<file path="src/rtl/cache_arbiter_pkg.sv">
// arbiter_pkg: shared state and requester encodings for cache_arbiter.
package arbiter_pkg;
  typedef enum logic [1:0] {IDLE = 2'd0, GRANT_I = 2'd1, GRANT_D = 2'd2} arb_state_t;
  typedef enum logic {REQ_I = 1'b0, REQ_D = 1'b1} arb_req_t;
endpackage

</file>
<file path="src/rtl/cache_arbiter_picker.sv">
// arb_picker: chooses the next requester; CACHE_ARBITER_RR_EN selects round-robin, else D-cache wins ties.
module arb_picker
  import arbiter_pkg::*;
(
  input  logic     i_req,
  input  logic     d_req,
`ifdef CACHE_ARBITER_RR_EN
  input  arb_req_t ptr,
`endif
  output arb_req_t pick
);
`ifdef CACHE_ARBITER_RR_EN
  assign pick = (i_req && d_req) ? ptr : (i_req ? REQ_I : REQ_D);
`else
  assign pick = (i_req && !d_req) ? REQ_I : REQ_D;
`endif
endmodule

</file>
<file path="src/rtl/cache_arbiter.sv">
// cache_arbiter: grants the shared cacheline adapter to the I-cache or D-cache one line at a time.
// Define CACHE_ARBITER_RR_EN for round-robin tie-breaking; otherwise the D-cache has fixed priority.
module cache_arbiter
  import arbiter_pkg::*;
#(
  parameter int s_line = 256
) (
  input  logic              clk,
  input  logic              rst,
  input  logic              i_read,
  input  logic [31:0]       i_address,
  output logic [s_line-1:0] i_rdata,
  output logic              i_resp,
  input  logic              d_read,
  input  logic              d_write,
  input  logic [31:0]       d_address,
  input  logic [s_line-1:0] d_wdata,
  output logic [s_line-1:0] d_rdata,
  output logic              d_resp,
  output logic              ca_read,
  output logic              ca_write,
  output logic [31:0]       ca_addr,
  output logic [s_line-1:0] ca_wdata,
  input  logic [s_line-1:0] ca_rdata,
  input  logic              ca_resp
);
  arb_state_t state_q, state_d;
  arb_req_t   pick;
  logic       d_req, gnt_i, gnt_d;
  assign d_req = d_read | d_write;
  assign gnt_i = state_q == GRANT_I;
  assign gnt_d = state_q == GRANT_D;
`ifdef CACHE_ARBITER_RR_EN
  arb_req_t ptr_q, ptr_d;
  assign ptr_d = (state_q != IDLE && ca_resp) ? (ptr_q == REQ_I ? REQ_D : REQ_I) : ptr_q;
  arb_picker u_picker (.i_req(i_read), .d_req(d_req), .ptr(ptr_q), .pick(pick));
  always_ff @(posedge clk) ptr_q <= rst ? REQ_D : ptr_d;
`else
  arb_picker u_picker (.i_req(i_read), .d_req(d_req), .pick(pick));
`endif
  // Every completed grant passes through IDLE, so requesters are seen to drop between transactions.
  always_comb begin
    state_d = state_q;
    if (state_q == IDLE)
      state_d = !(i_read || d_req) ? IDLE : (pick == REQ_I ? GRANT_I : GRANT_D);
    else if (ca_resp)
      state_d = IDLE;
  end
  always_ff @(posedge clk) state_q <= rst ? IDLE : state_d;
  always_comb begin
    ca_read  = gnt_i ? i_read : (gnt_d & d_read);
    ca_write = gnt_d & d_write;
    ca_addr  = gnt_i ? i_address : (gnt_d ? d_address : 32'd0);
    ca_wdata = d_wdata;
    i_resp   = gnt_i & ca_resp;
    d_resp   = gnt_d & ca_resp;
    i_rdata  = ca_rdata;
    d_rdata  = ca_rdata;
  end
endmodule

</file>
<file path="config.mk">
export PLATFORM = asap7
export DESIGN_NAME = cache_arbiter
export DESIGN_NICKNAME = d
export VERILOG_FILES = /design/src/rtl/cache_arbiter_pkg.sv /design/src/rtl/cache_arbiter_picker.sv /design/src/rtl/cache_arbiter.sv
export SDC_FILE = /design/constraint.sdc
export NUM_CORES = 1
export LEC_CHECK = 0
export ABC_AREA = 1
export BUFFER_PORTS_ARGS = -buffer_cell BUFx4_ASAP7_75t_R
export CORE_AREA = 1 1 46.1 46.3
export CORNER = TC
export DETAILED_ROUTE_END_ITERATION = 12
export DIE_AREA = 0 0 47.1 47.3
export PLACE_DENSITY_LB_ADDON = 0.12
export SETUP_SLACK_MARGIN = 40.0
export SLEW_MARGIN = 20
export SYNTH_ARGS = -nofsm -noshare
export SYNTH_HDL_FRONTEND = slang
export SYNTH_SLANG_ARGS = --single-unit
</file>
<file path="constraint.sdc">
# times in ps, capacitances in fF
create_clock -name clk -period 525 [get_ports clk]
set_input_delay 105 -clock clk [delete_from_list [all_inputs] [get_ports clk]]
set_output_delay 105 -clock clk [all_outputs]
set_load 3 [all_outputs]
</file>
==> results of run 1 <==
-- cells by family (layout without fill, tap and decap cells) --
group           after synthesis  after routing  share of synthesized area, %
compound gates               35             35                         7.810
flops                         2              2                        0.9135
simple gates                 12             12                         1.827
buf+inv                     778            115                         89.45
-- metal layers --
metal | track usage, % | wire length, µm | part of all wire (%)
M4 | 18.33 | 6248 | 41
M3 | 1.728 | 881 | 5.8
M5 | 20.18 | 6608 | 44
M2 | 1.727 | 652 | 4.3
M6 | 2.817 | 662 | 4.4
M7 | 0.3385 | 84 | 0.55
-- metrics by stage --
| step | utilization [%] | cells | hold WS [ps] |
|---|---|---|---|
| floorplan | - | 827 | 93.94 |
| global placement | 1.485 | 579 | 99.74 |
| detailed placement | 1.485 | 579 | 99.14 |
| CTS | 1.532 | 582 | 82.72 |
| global route | 1.532 | 582 | 88.89 |
| finish | 1.532 | 582 | 88.52 |
-- worst max path at each step --
stage	start	end	depth (start not counted)
after floorplan	state_q[1]	ca_addr[10]	4
after global placement	state_q[1]	ca_addr[31]	5
after detailed placement	state_q[1]	ca_read	5
after CTS	state_q[1]	ca_read	5
after global routing	state_q[1]	ca_addr[13]	4
final	state_q[0]	ca_read	4
-- synthesized netlist by cell type --
master / n / area, µm²
NOR2x2: 2 / 0.2916
DFFHQNx1: 2 / 0.5832
AND3x1: 3 / 0.2624
INVx4: 1 / 0.08748
OR2x2: 1 / 0.08748
AOI21x1: 1 / 0.1166
BUFx2: 768 / 55.99
INVx1: 2 / 0.08748
AO22x2: 30 / 4.374
BUFx6f: 6 / 0.8748
INVx3: 1 / 0.07290
OA21x2: 1 / 0.1021
NOR2x1: 4 / 0.3499
AO22x1: 3 / 0.3937
NAND2x1: 2 / 0.1750
-- critical path: cells and delay by family, from the launching register on --
family          cells  cell delay [ps]
flops               1               77
simple gates        1               64
buf+inv             2               79
compound gates      1               31
-- power by group --
part / internal, mW / switching, mW
Combinational: 0.0280 / 0.0194
Sequential: 0.00499 / 0.000831
Clock: 0.0391 / 0.00596
-- cell type report --
type / count / area [µm²]
fillers: 6748 / 2000
well taps: 418 / 12.19
repair buffers: 108 / 10.98
multi-input cells: 47 / 6.153
clock buffers: 3 / 0.9623
flip-flops and latches: 2 / 0.5832
inverters: 4 / 0.2479
-- cells in the final DEF, fill, tap and decap left out, types with 2 or more instances in the layout --
cell      instances
AND3x1            3
AO22x1            3
AO22x2           30
BUFx16f           3
BUFx3             3
BUFx4           105
DFFHQNx1          2
INVx1             2
NAND2x1           2
NOR2x1            4
NOR2x2            2
==> impl_metrics.json, run 1 <==
{
  "synth_seq_cells": 2,
  "ys_seq_area_share_pct": 0.9135,
  "dpl.hpwl_mm": 14.79,
  "grt_pass1_wl_mm": 15.56,
  "cts-buffers-inserted": 3,
  "fp.dieH_um": 47.30,
  "syn_inst": 827,
  "grt_max_degree": 22,
  "power_uw": 98.29,
  "clock.fmax_mhz": 2471,
  "drc": 0,
  "power.density_nw_per_um2": 3159,
  "die-area_um2": 2228,
  "synth_nets": 1409,
  "cts_setup_buffers": 0,
  "status": "complete, no violations",
  "first_pass_iters": 5,
  "rows": 167,
  "drv_slew": 0,
  "grt_usage_pct": 7.748,
  "clk_pin_slew_worst_paths_ps": 6,
  "io_pins": 1386,
  "rsz0062_at_grt": "no",
  "num_vias": 3386,
  "grt_overflow_total": 0,
  "area_growth_syn_to_layout_pct": -51.27,
  "r2r_slack_ps": 364,
  "synth_warnings": 1,
  "hold_depth": 2,
  "power_leakage_nw": 22.55,
  "numPortBuffers": 105,
  "period_minus_slack_ps": 404.7,
  "yosys.cell_types.count": 15,
  "ant_nets": 0,
  "cts_root_buf": "BUFx16f",
  "setup-tns-final_ps": 0,
  "syn-cell-area_um2": 63.85,
  "hold_class": "input pin to flip-flop",
  "avgRoutedWirePerCell_um": 26.01,
  "hold_viol": 0,
  "postPlaceCellArea_um2": 30.15,
  "critical_path_peak_fanout": 21,
  "cp-start-kind": "flip-flop",
  "max_stage_delay_ps": 77,
  "largest_reg_flops": 2,
  "r2r_cells": 4,
  "vias_per_cell": 5.818,
  "syn_area_per_cell_um2": 0.07720,
  "drt_iter0_drc": 170,
  "rr_endpoint": "state_q[0]",
  "regMostFlops": "state_q",
  "worstHoldStart": "rst",
  "crit_type": "flip-flop to output port",
  "ir_drop_v": 0.001032,
  "cp-end-kind": "output port",
  "final_nets": 748,
  "tightest_slew_ps": 139.3,
  "whs_endpoint": "state_q[0]",
  "dieWidth_um": 47.10,
  "gp_congestion": 0.5810,
  "wl_mm": 15.14,
  "fin_skew_ps": 0.5426,
  "antenna_cells": 0,
  "initial_utilization_pct": 3.144,
  "slew_headroom_pct": 56.47,
  "required_ps": 420,
  "arrival_ps": 300,
  "post-route-period-util_pct": 77.09,
  "final_area_um2": 31.11,
  "cts_hold_buf": 0,
  "reg_top3": "state_q (2)",
  "r2r_start": "state_q[1]",
  "cp_slowest_cell": "DFFHQNx1",
  "htree_levels": 1,
  "drive_gt1_share_pct": 89.63,
  "worstSkewPairLatency_ps": 37,
  "worst_slack_ps": 120.3,
  "finalSetupViolations": 0,
  "cts_sinks": 2,
  "dp_slack_ps": 152.1,
  "cap_viol_max_count": 0,
  "cts_tree": "done",
  "grt_pass1_vias": 2633,
  "clockBufferDepth": 2,
  "core_um2": 2031,
  "cp_cell_sequence": "NOR2x2 > BUFx3 > AO22x1 > BUFx4",
  "postCtsResizedCells": 0
}
Note: power is estimated with default switching activity, not from simulation.
==> run 2, diff against run 1 <==
- ABC_AREA: 1 -> 0
- CORE_AREA: 1 1 46.1 46.3 -> 1 1 46.5 46.7
- DIE_AREA: 0 0 47.1 47.3 -> 0 0 47.5 47.7
- clock period: 525 -> 420 ps (I/O delays scaled with it)
==> run 2 against run 1 <==
Compared with the run above:
- worst setup slack got worse by 30 ps
- sequential power grew 21%
- clock skew is essentially flat
- critical path type unchanged
- highest routed layer unchanged
- largest cell class unchanged
- via count is 5.2% higher
- clock power increased by 25%
- register-to-register slack lost 96 ps
- critical path depth did not move
- first-iteration DRC count is 4.1% higher
- synthesized cell count decreased by 0.36%
==> impl_metrics.json, run 2 <==
{
  "clockBufferDepth": 2,
  "numPortBuffers": 105,
  "io_pins": 1386,
  "grt_overflow_total": 0,
  "setup.worst_path.end": "ca_addr[23]",
  "syn_inst": 824,
  "num_vias": 3561,
  "status": "complete, no violations",
  "r2r_slack_ps": 268,
  "fin_cells": 579,
  "reg_top3": "state_q (2)",
  "clk_pin_slew_worst_paths_ps": 6,
  "finalSetupViolations": 0,
  "cts_sinks": 2,
  "critical_path_peak_fanout": 33,
  "place_inst": 576,
  "avgRoutedWirePerCell_um": 23.52,
  "final_nets": 742,
  "synth_common_cells": "768 x BUFx2, 30 x AO22x2",
  "cts_setup_buffers": 0,
  "yosysTopAreaCell": "BUFx2",
  "yosys.cell_types.count": 15,
  "cp-start-kind": "flip-flop",
  "synth_top_area_share_pct": 88.30,
  "fin_skew_ps": 0.5185,
  "synth_seq_cells": 2,
  "synth_comb_area_leader": "buffers and inverters",
  "rr_endpoint": "state_q[0]",
  "slew_headroom_pct": 74.68,
  "dieWidth_um": 47.50,
  "synth_area_leaders": "BUFx2 88%, AO22x2 6.9%, DFFHQNx1 0.92%",
  "antenna_cells": 0,
  "r2r_start": "state_q[1]",
  "synth_simple_gate_area_share_pct": 1.311,
  "rsz0062_at_grt": "no",
  "gp_congestion": 0.5794,
  "initial_utilization_pct": 3.074,
  "final_area_um2": 30.68,
  "ant_nets": 0,
  "clock.fmax_mhz": 3037,
  "cts_tree": "done",
  "synth_warnings": 1,
  "largest_reg_flops": 2,
  "period_minus_slack_ps": 329.3,
  "postCtsResizedCells": 0,
  "ir_drop_v": 0.001359,
  "fin_util_pct": 1.487,
  "grt_pass1_vias": 2726,
  "tightest_slew_ps": 81.03,
  "vias_per_cell": 6.150,
  "crit_start": "state_q[1]",
  "area_growth_syn_to_layout_pct": -51.62,
  "cap_viol_max_count": 0,
  "layout_common_cells": "105 x BUFx4, 30 x AO22x2, 3 x AO22x1, 3 x AND3x1, 3 x BUFx16f",
  "cts-buffers-inserted": 3,
  "drive_gt1_share_pct": 91.14,
  "fill_cells": 6814,
  "grt_pass1_wl_mm": 14.15,
  "power_leakage_nw": 22.04,
  "worstSkewPairLatency_ps": 34,
  "cts_hold_buf": 0,
  "rows": 168,
  "die-area_um2": 2266,
  "power_uw": 123.9,
  "arrival_ps": 245,
  "regMostFlops": "state_q",
  "synth.most_common_cell": "BUFx2",
  "cp_cell_sequence": "INVx2 > AND2x4 > AO22x2 > BUFx4",
  "cp-end-kind": "output port",
  "grt_max_degree": 34,
  "synth_compound_area_share_pct": 8.048,
  "synth_nets": 1406,
  "max_stage_delay_ps": 70,
  "hold_class": "input pin to flip-flop",
  "cts_root_buf": "BUFx16f",
  "crit_type": "flip-flop to output port",
  "ys_seq_area_share_pct": 0.9198,
  "cp_slowest_cell": "DFFHQNx1",
  "fp.dieH_um": 47.70,
  "hold_viol": 0,
  "final_common_cell": "BUFx4",
  "power.density_nw_per_um2": 4040,
  "first_pass_iters": 4,
  "synth_xor_xnor_area_share_pct": 0,
  "setup-tns-final_ps": 0,
  "core_um2": 2062,
  "synth_ff_type": "DFFHQNx1",
  "postPlaceCellArea_um2": 29.71,
  "syn_area_per_cell_um2": 0.07695,
  "syn-cell-area_um2": 63.41,
  "r2r_cells": 2,
  "dpl.hpwl_mm": 13.27,
  "htree_levels": 1,
  "grt_usage_pct": 6.830,
  "synth_fa_ha_area_share_pct": 0,
  "drt_iter0_drc": 177,
  "drc": 0,
  "required_ps": 336,
  "async_reset_ff_share_pct": 0,
  "drv_slew": 0,
  "wl_mm": 13.62,
  "post-route-period-util_pct": 78.41
}
run 2: area by class of cell:
type	count	area [µm²]	area share [%]
well taps	421	12.28	40.02
repair buffers	105	10.72	34.93
multi-input cells	44	5.934	19.34
clock buffers	3	0.9623	3.137
flip-flops and latches	2	0.5832	1.901
inverters	4	0.2041	0.6654
run 2: cell families (layout without fill, tap and decap cells):
family                 after synthesis  count (layout)
AND/OR/NAND/NOR                      8               8
flip-flops                           2               2
AO/OA/AOI/OAI                       36              36
buffers and inverters              778             112
run 2: worst min-delay path by stage:
stage | from | endpoint | slack [ps] | cells past startpoint
global route | rst | state_q[1] | 90 | 3
finish | d_write | state_q[0] | 91 | 3
floorplan | state_q[0] | state_q[0] | 84 | 2
detailed placement | state_q[0] | state_q[0] | 90 | 2
CTS | d_write | state_q[0] | 90 | 3
global placement | state_q[0] | state_q[0] | 90 | 2
run 2: metal layers:
layer  routed length, µm  GRT usage [%]  up-vias
M1                     -              -      439
M2                   246         0.5714      853
M3                  1079          2.207      695
M4                  5821          16.61     1259
M5                  5924          17.63      279
M6                   490          2.312       36
M7                    53         0.2049        -
run 2: stage by stage:
step	setup slack [ps]	hold slack [ps]
final	90.68	90.54
after CTS	93.39	89.95
after global placement	130.6	90.06
after detailed placement	131.0	89.55
after floorplan	174.1	84.40
after global routing	84.68	90.47
run 2: report_power, final:
group	leakage [nW]	switching (mW)	internal, mW
Clock	1.53	0.00716	0.0490
Combinational	20.1	0.0259	0.0348
Sequential	0.450	0.000784	0.00624
run 2: critical path, delay by kind of cell (launching register included):
family / cells / cell delay [ps]
simple gates: 1 / 39
compound gates: 1 / 39
flops: 1 / 70
buf+inv: 2 / 47
==> run 3, diff against run 2 <==
- clock period: 420 -> 325 ps (I/O delays scaled with it)
==> run 3 against run 2 <==
Compared with the run above:
- first-iteration DRC count is 8.5% lower
- sequential power is 27% higher
- clock power is 29% higher
- clock skew hardly changed
- critical path type unchanged
- count of clock-buffer cells in the layout stayed put
- hold slack worse by 21 ps
- routed wire length is 0.81% higher
- combinational power is 48% higher
==> impl_metrics.json, run 3 (synthesis gave the netlist of run 2 again) <==
{
  "required_ps": 260,
  "finalSetupViolations": 0,
  "worstSkewPairLatency_ps": 33,
  "dpl.hpwl_mm": 13.28,
  "hold_viol": 0,
  "route.m3.wl_mm": 1.207,
  "crit_type": "flip-flop to output port",
  "regMostFlops": "state_q",
  "slew_headroom_pct": 88.74,
  "cap_viol_max_count": 0,
  "clk_pin_slew_worst_paths_ps": 6,
  "r2r_cells": 3,
  "wl_m2_um": 276,
  "hold_class": "input pin to flip-flop",
  "grt_pass1_wl_mm": 14.30,
  "fin_skew_ps": 0.5098,
  "reg_top3": "state_q (2)",
  "dieWidth_um": 47.50,
  "grt_overflow_total": 0,
  "die-area_um2": 2266,
  "clock.fmax_mhz": 3546,
  "r2r_start": "state_q[1]",
  "area_growth_syn_to_layout_pct": -48.47,
  "fin_cells": 589,
  "cp-end-kind": "output port",
  "layout_common_cells": "81 x BUFx4, 33 x AO22x2, 21 x BUFx4f",
  "wl_m4_mm": 5.809,
  "place_inst": 576,
  "vias_per_cell": 6.025,
  "crit_start": "state_q[1]",
  "largest_reg_flops": 2,
  "htree_levels": 1,
  "setup-tns-final_ps": 0,
  "initial_utilization_pct": 3.074,
  "grt_max_degree": 17,
  "drive_gt1_share_pct": 94.64,
  "grt_pass1_vias": 2784,
  "final_common_cell": "BUFx4",
  "avgRoutedWirePerCell_um": 23.30,
  "drt_iter0_drc": 162,
  "drv_slew": 0,
  "post-route-period-util_pct": 86.77,
  "numPortBuffers": 105,
  "cts_tree": "done",
  "status": "complete, no violations",
  "rsz0062_at_grt": "yes",
  "io_pins": 1386,
  "fill_cells": 6808,
  "rr_endpoint": "state_q[1]",
  "grt_usage_pct": 6.896,
  "setup.worst_path.end": "ca_addr[4]",
  "power_uw": 171.1,
  "power_leakage_nw": 25.98,
  "tightest_slew_ps": 36.04,
  "critical_path_peak_fanout": 16,
  "arrival_ps": 217,
  "rows": 168,
  "first_pass_iters": 4,
  "cp-start-kind": "flip-flop",
  "final_nets": 752,
  "gp_congestion": 0.5789,
  "cts_sinks": 2,
  "core_um2": 2062,
  "power.density_nw_per_um2": 5237,
  "fp.dieH_um": 47.70,
  "r2r_slack_ps": 163,
  "cts-buffers-inserted": 3,
  "clockBufferDepth": 2,
  "antenna_cells": 0,
  "wl_mm": 13.73,
  "cts_root_buf": "BUFx16f",
  "num_vias": 3549,
  "ant_nets": 0,
  "drc": 0,
  "ir_drop_v": 0.001852,
  "period_minus_slack_ps": 282.0
}
run 3: changes by cell type in the layout (fill, tap and decap cells not counted), sizes merged:
cell and change:
AND2 +6, BUF +4
run 3: layout make-up:
cell class,instances,area (µm²),area share (%)
clock buffer,3,0.9623,2.945
tap,421,12.28,37.57
sequential,2,0.6124,1.874
multi-input combinational,50,6.940,21.24
timing repair buffer,109,11.62,35.56
inverter,4,0.2624,0.8032
run 3: critical path, cell delays in order, from the launching register on:
cell	delay (ps)
DFFHQNx2	67
INVx3	22
AND2x6	35
AO22x2	28
BUFx4	26
run 3: worst min-delay path by stage:
stage          slack (ps)        from          to  cells after the start
4_1_cts                68     d_write  state_q[0]                      3
3_3_place_gp           90  state_q[0]  state_q[0]                      2
5_1_grt                71         rst  state_q[1]                      3
6_report               70         rst  state_q[1]                      3
2_1_floorplan          77     d_write  state_q[0]                      2
3_5_place_dp           90  state_q[0]  state_q[0]                      2
run 3: per-layer routing:
metal	track usage, %	part of all wire [%]	vias up
M7	0.2049	0.39	-
M6	2.250	3.6	40
M3	2.512	8.8	666
M4	16.61	42	1232
M2	0.6891	2.0	867
M1	-	-	465
M5	17.52	43	279
run 3: per-stage QoR:
stage               hold WS, ps  cell area, µm²  worst slack [ps]  utilization, %
global route              70.95           32.67             38.62           1.584
global placement          89.56           29.71             54.15           1.441
detailed placement        89.54           29.71             54.27           1.441
finish                    69.93           32.67             43.01           1.584
floorplan                 77.18           63.41             98.12               -
CTS                       68.03           32.51             43.17           1.576
run 3: repair_timing:
item / in CTS / in global routing
gates resized for setup: 29 / 11
setup buffers: 4 / 0
gates cloned: 6 / 0
hold endpoints to repair: 0 / 0
endpoints found under the setup margin: 33 / 13
pin swaps: 12 / 3
hold buffers: 0 / 0
run 3: power breakdown:
part	switching, mW	internal [mW]	leakage (nW)
Sequential	0.000685	0.00821	0.555
Clock	0.00927	0.0633	1.53
Combinational	0.0390	0.0506	23.9
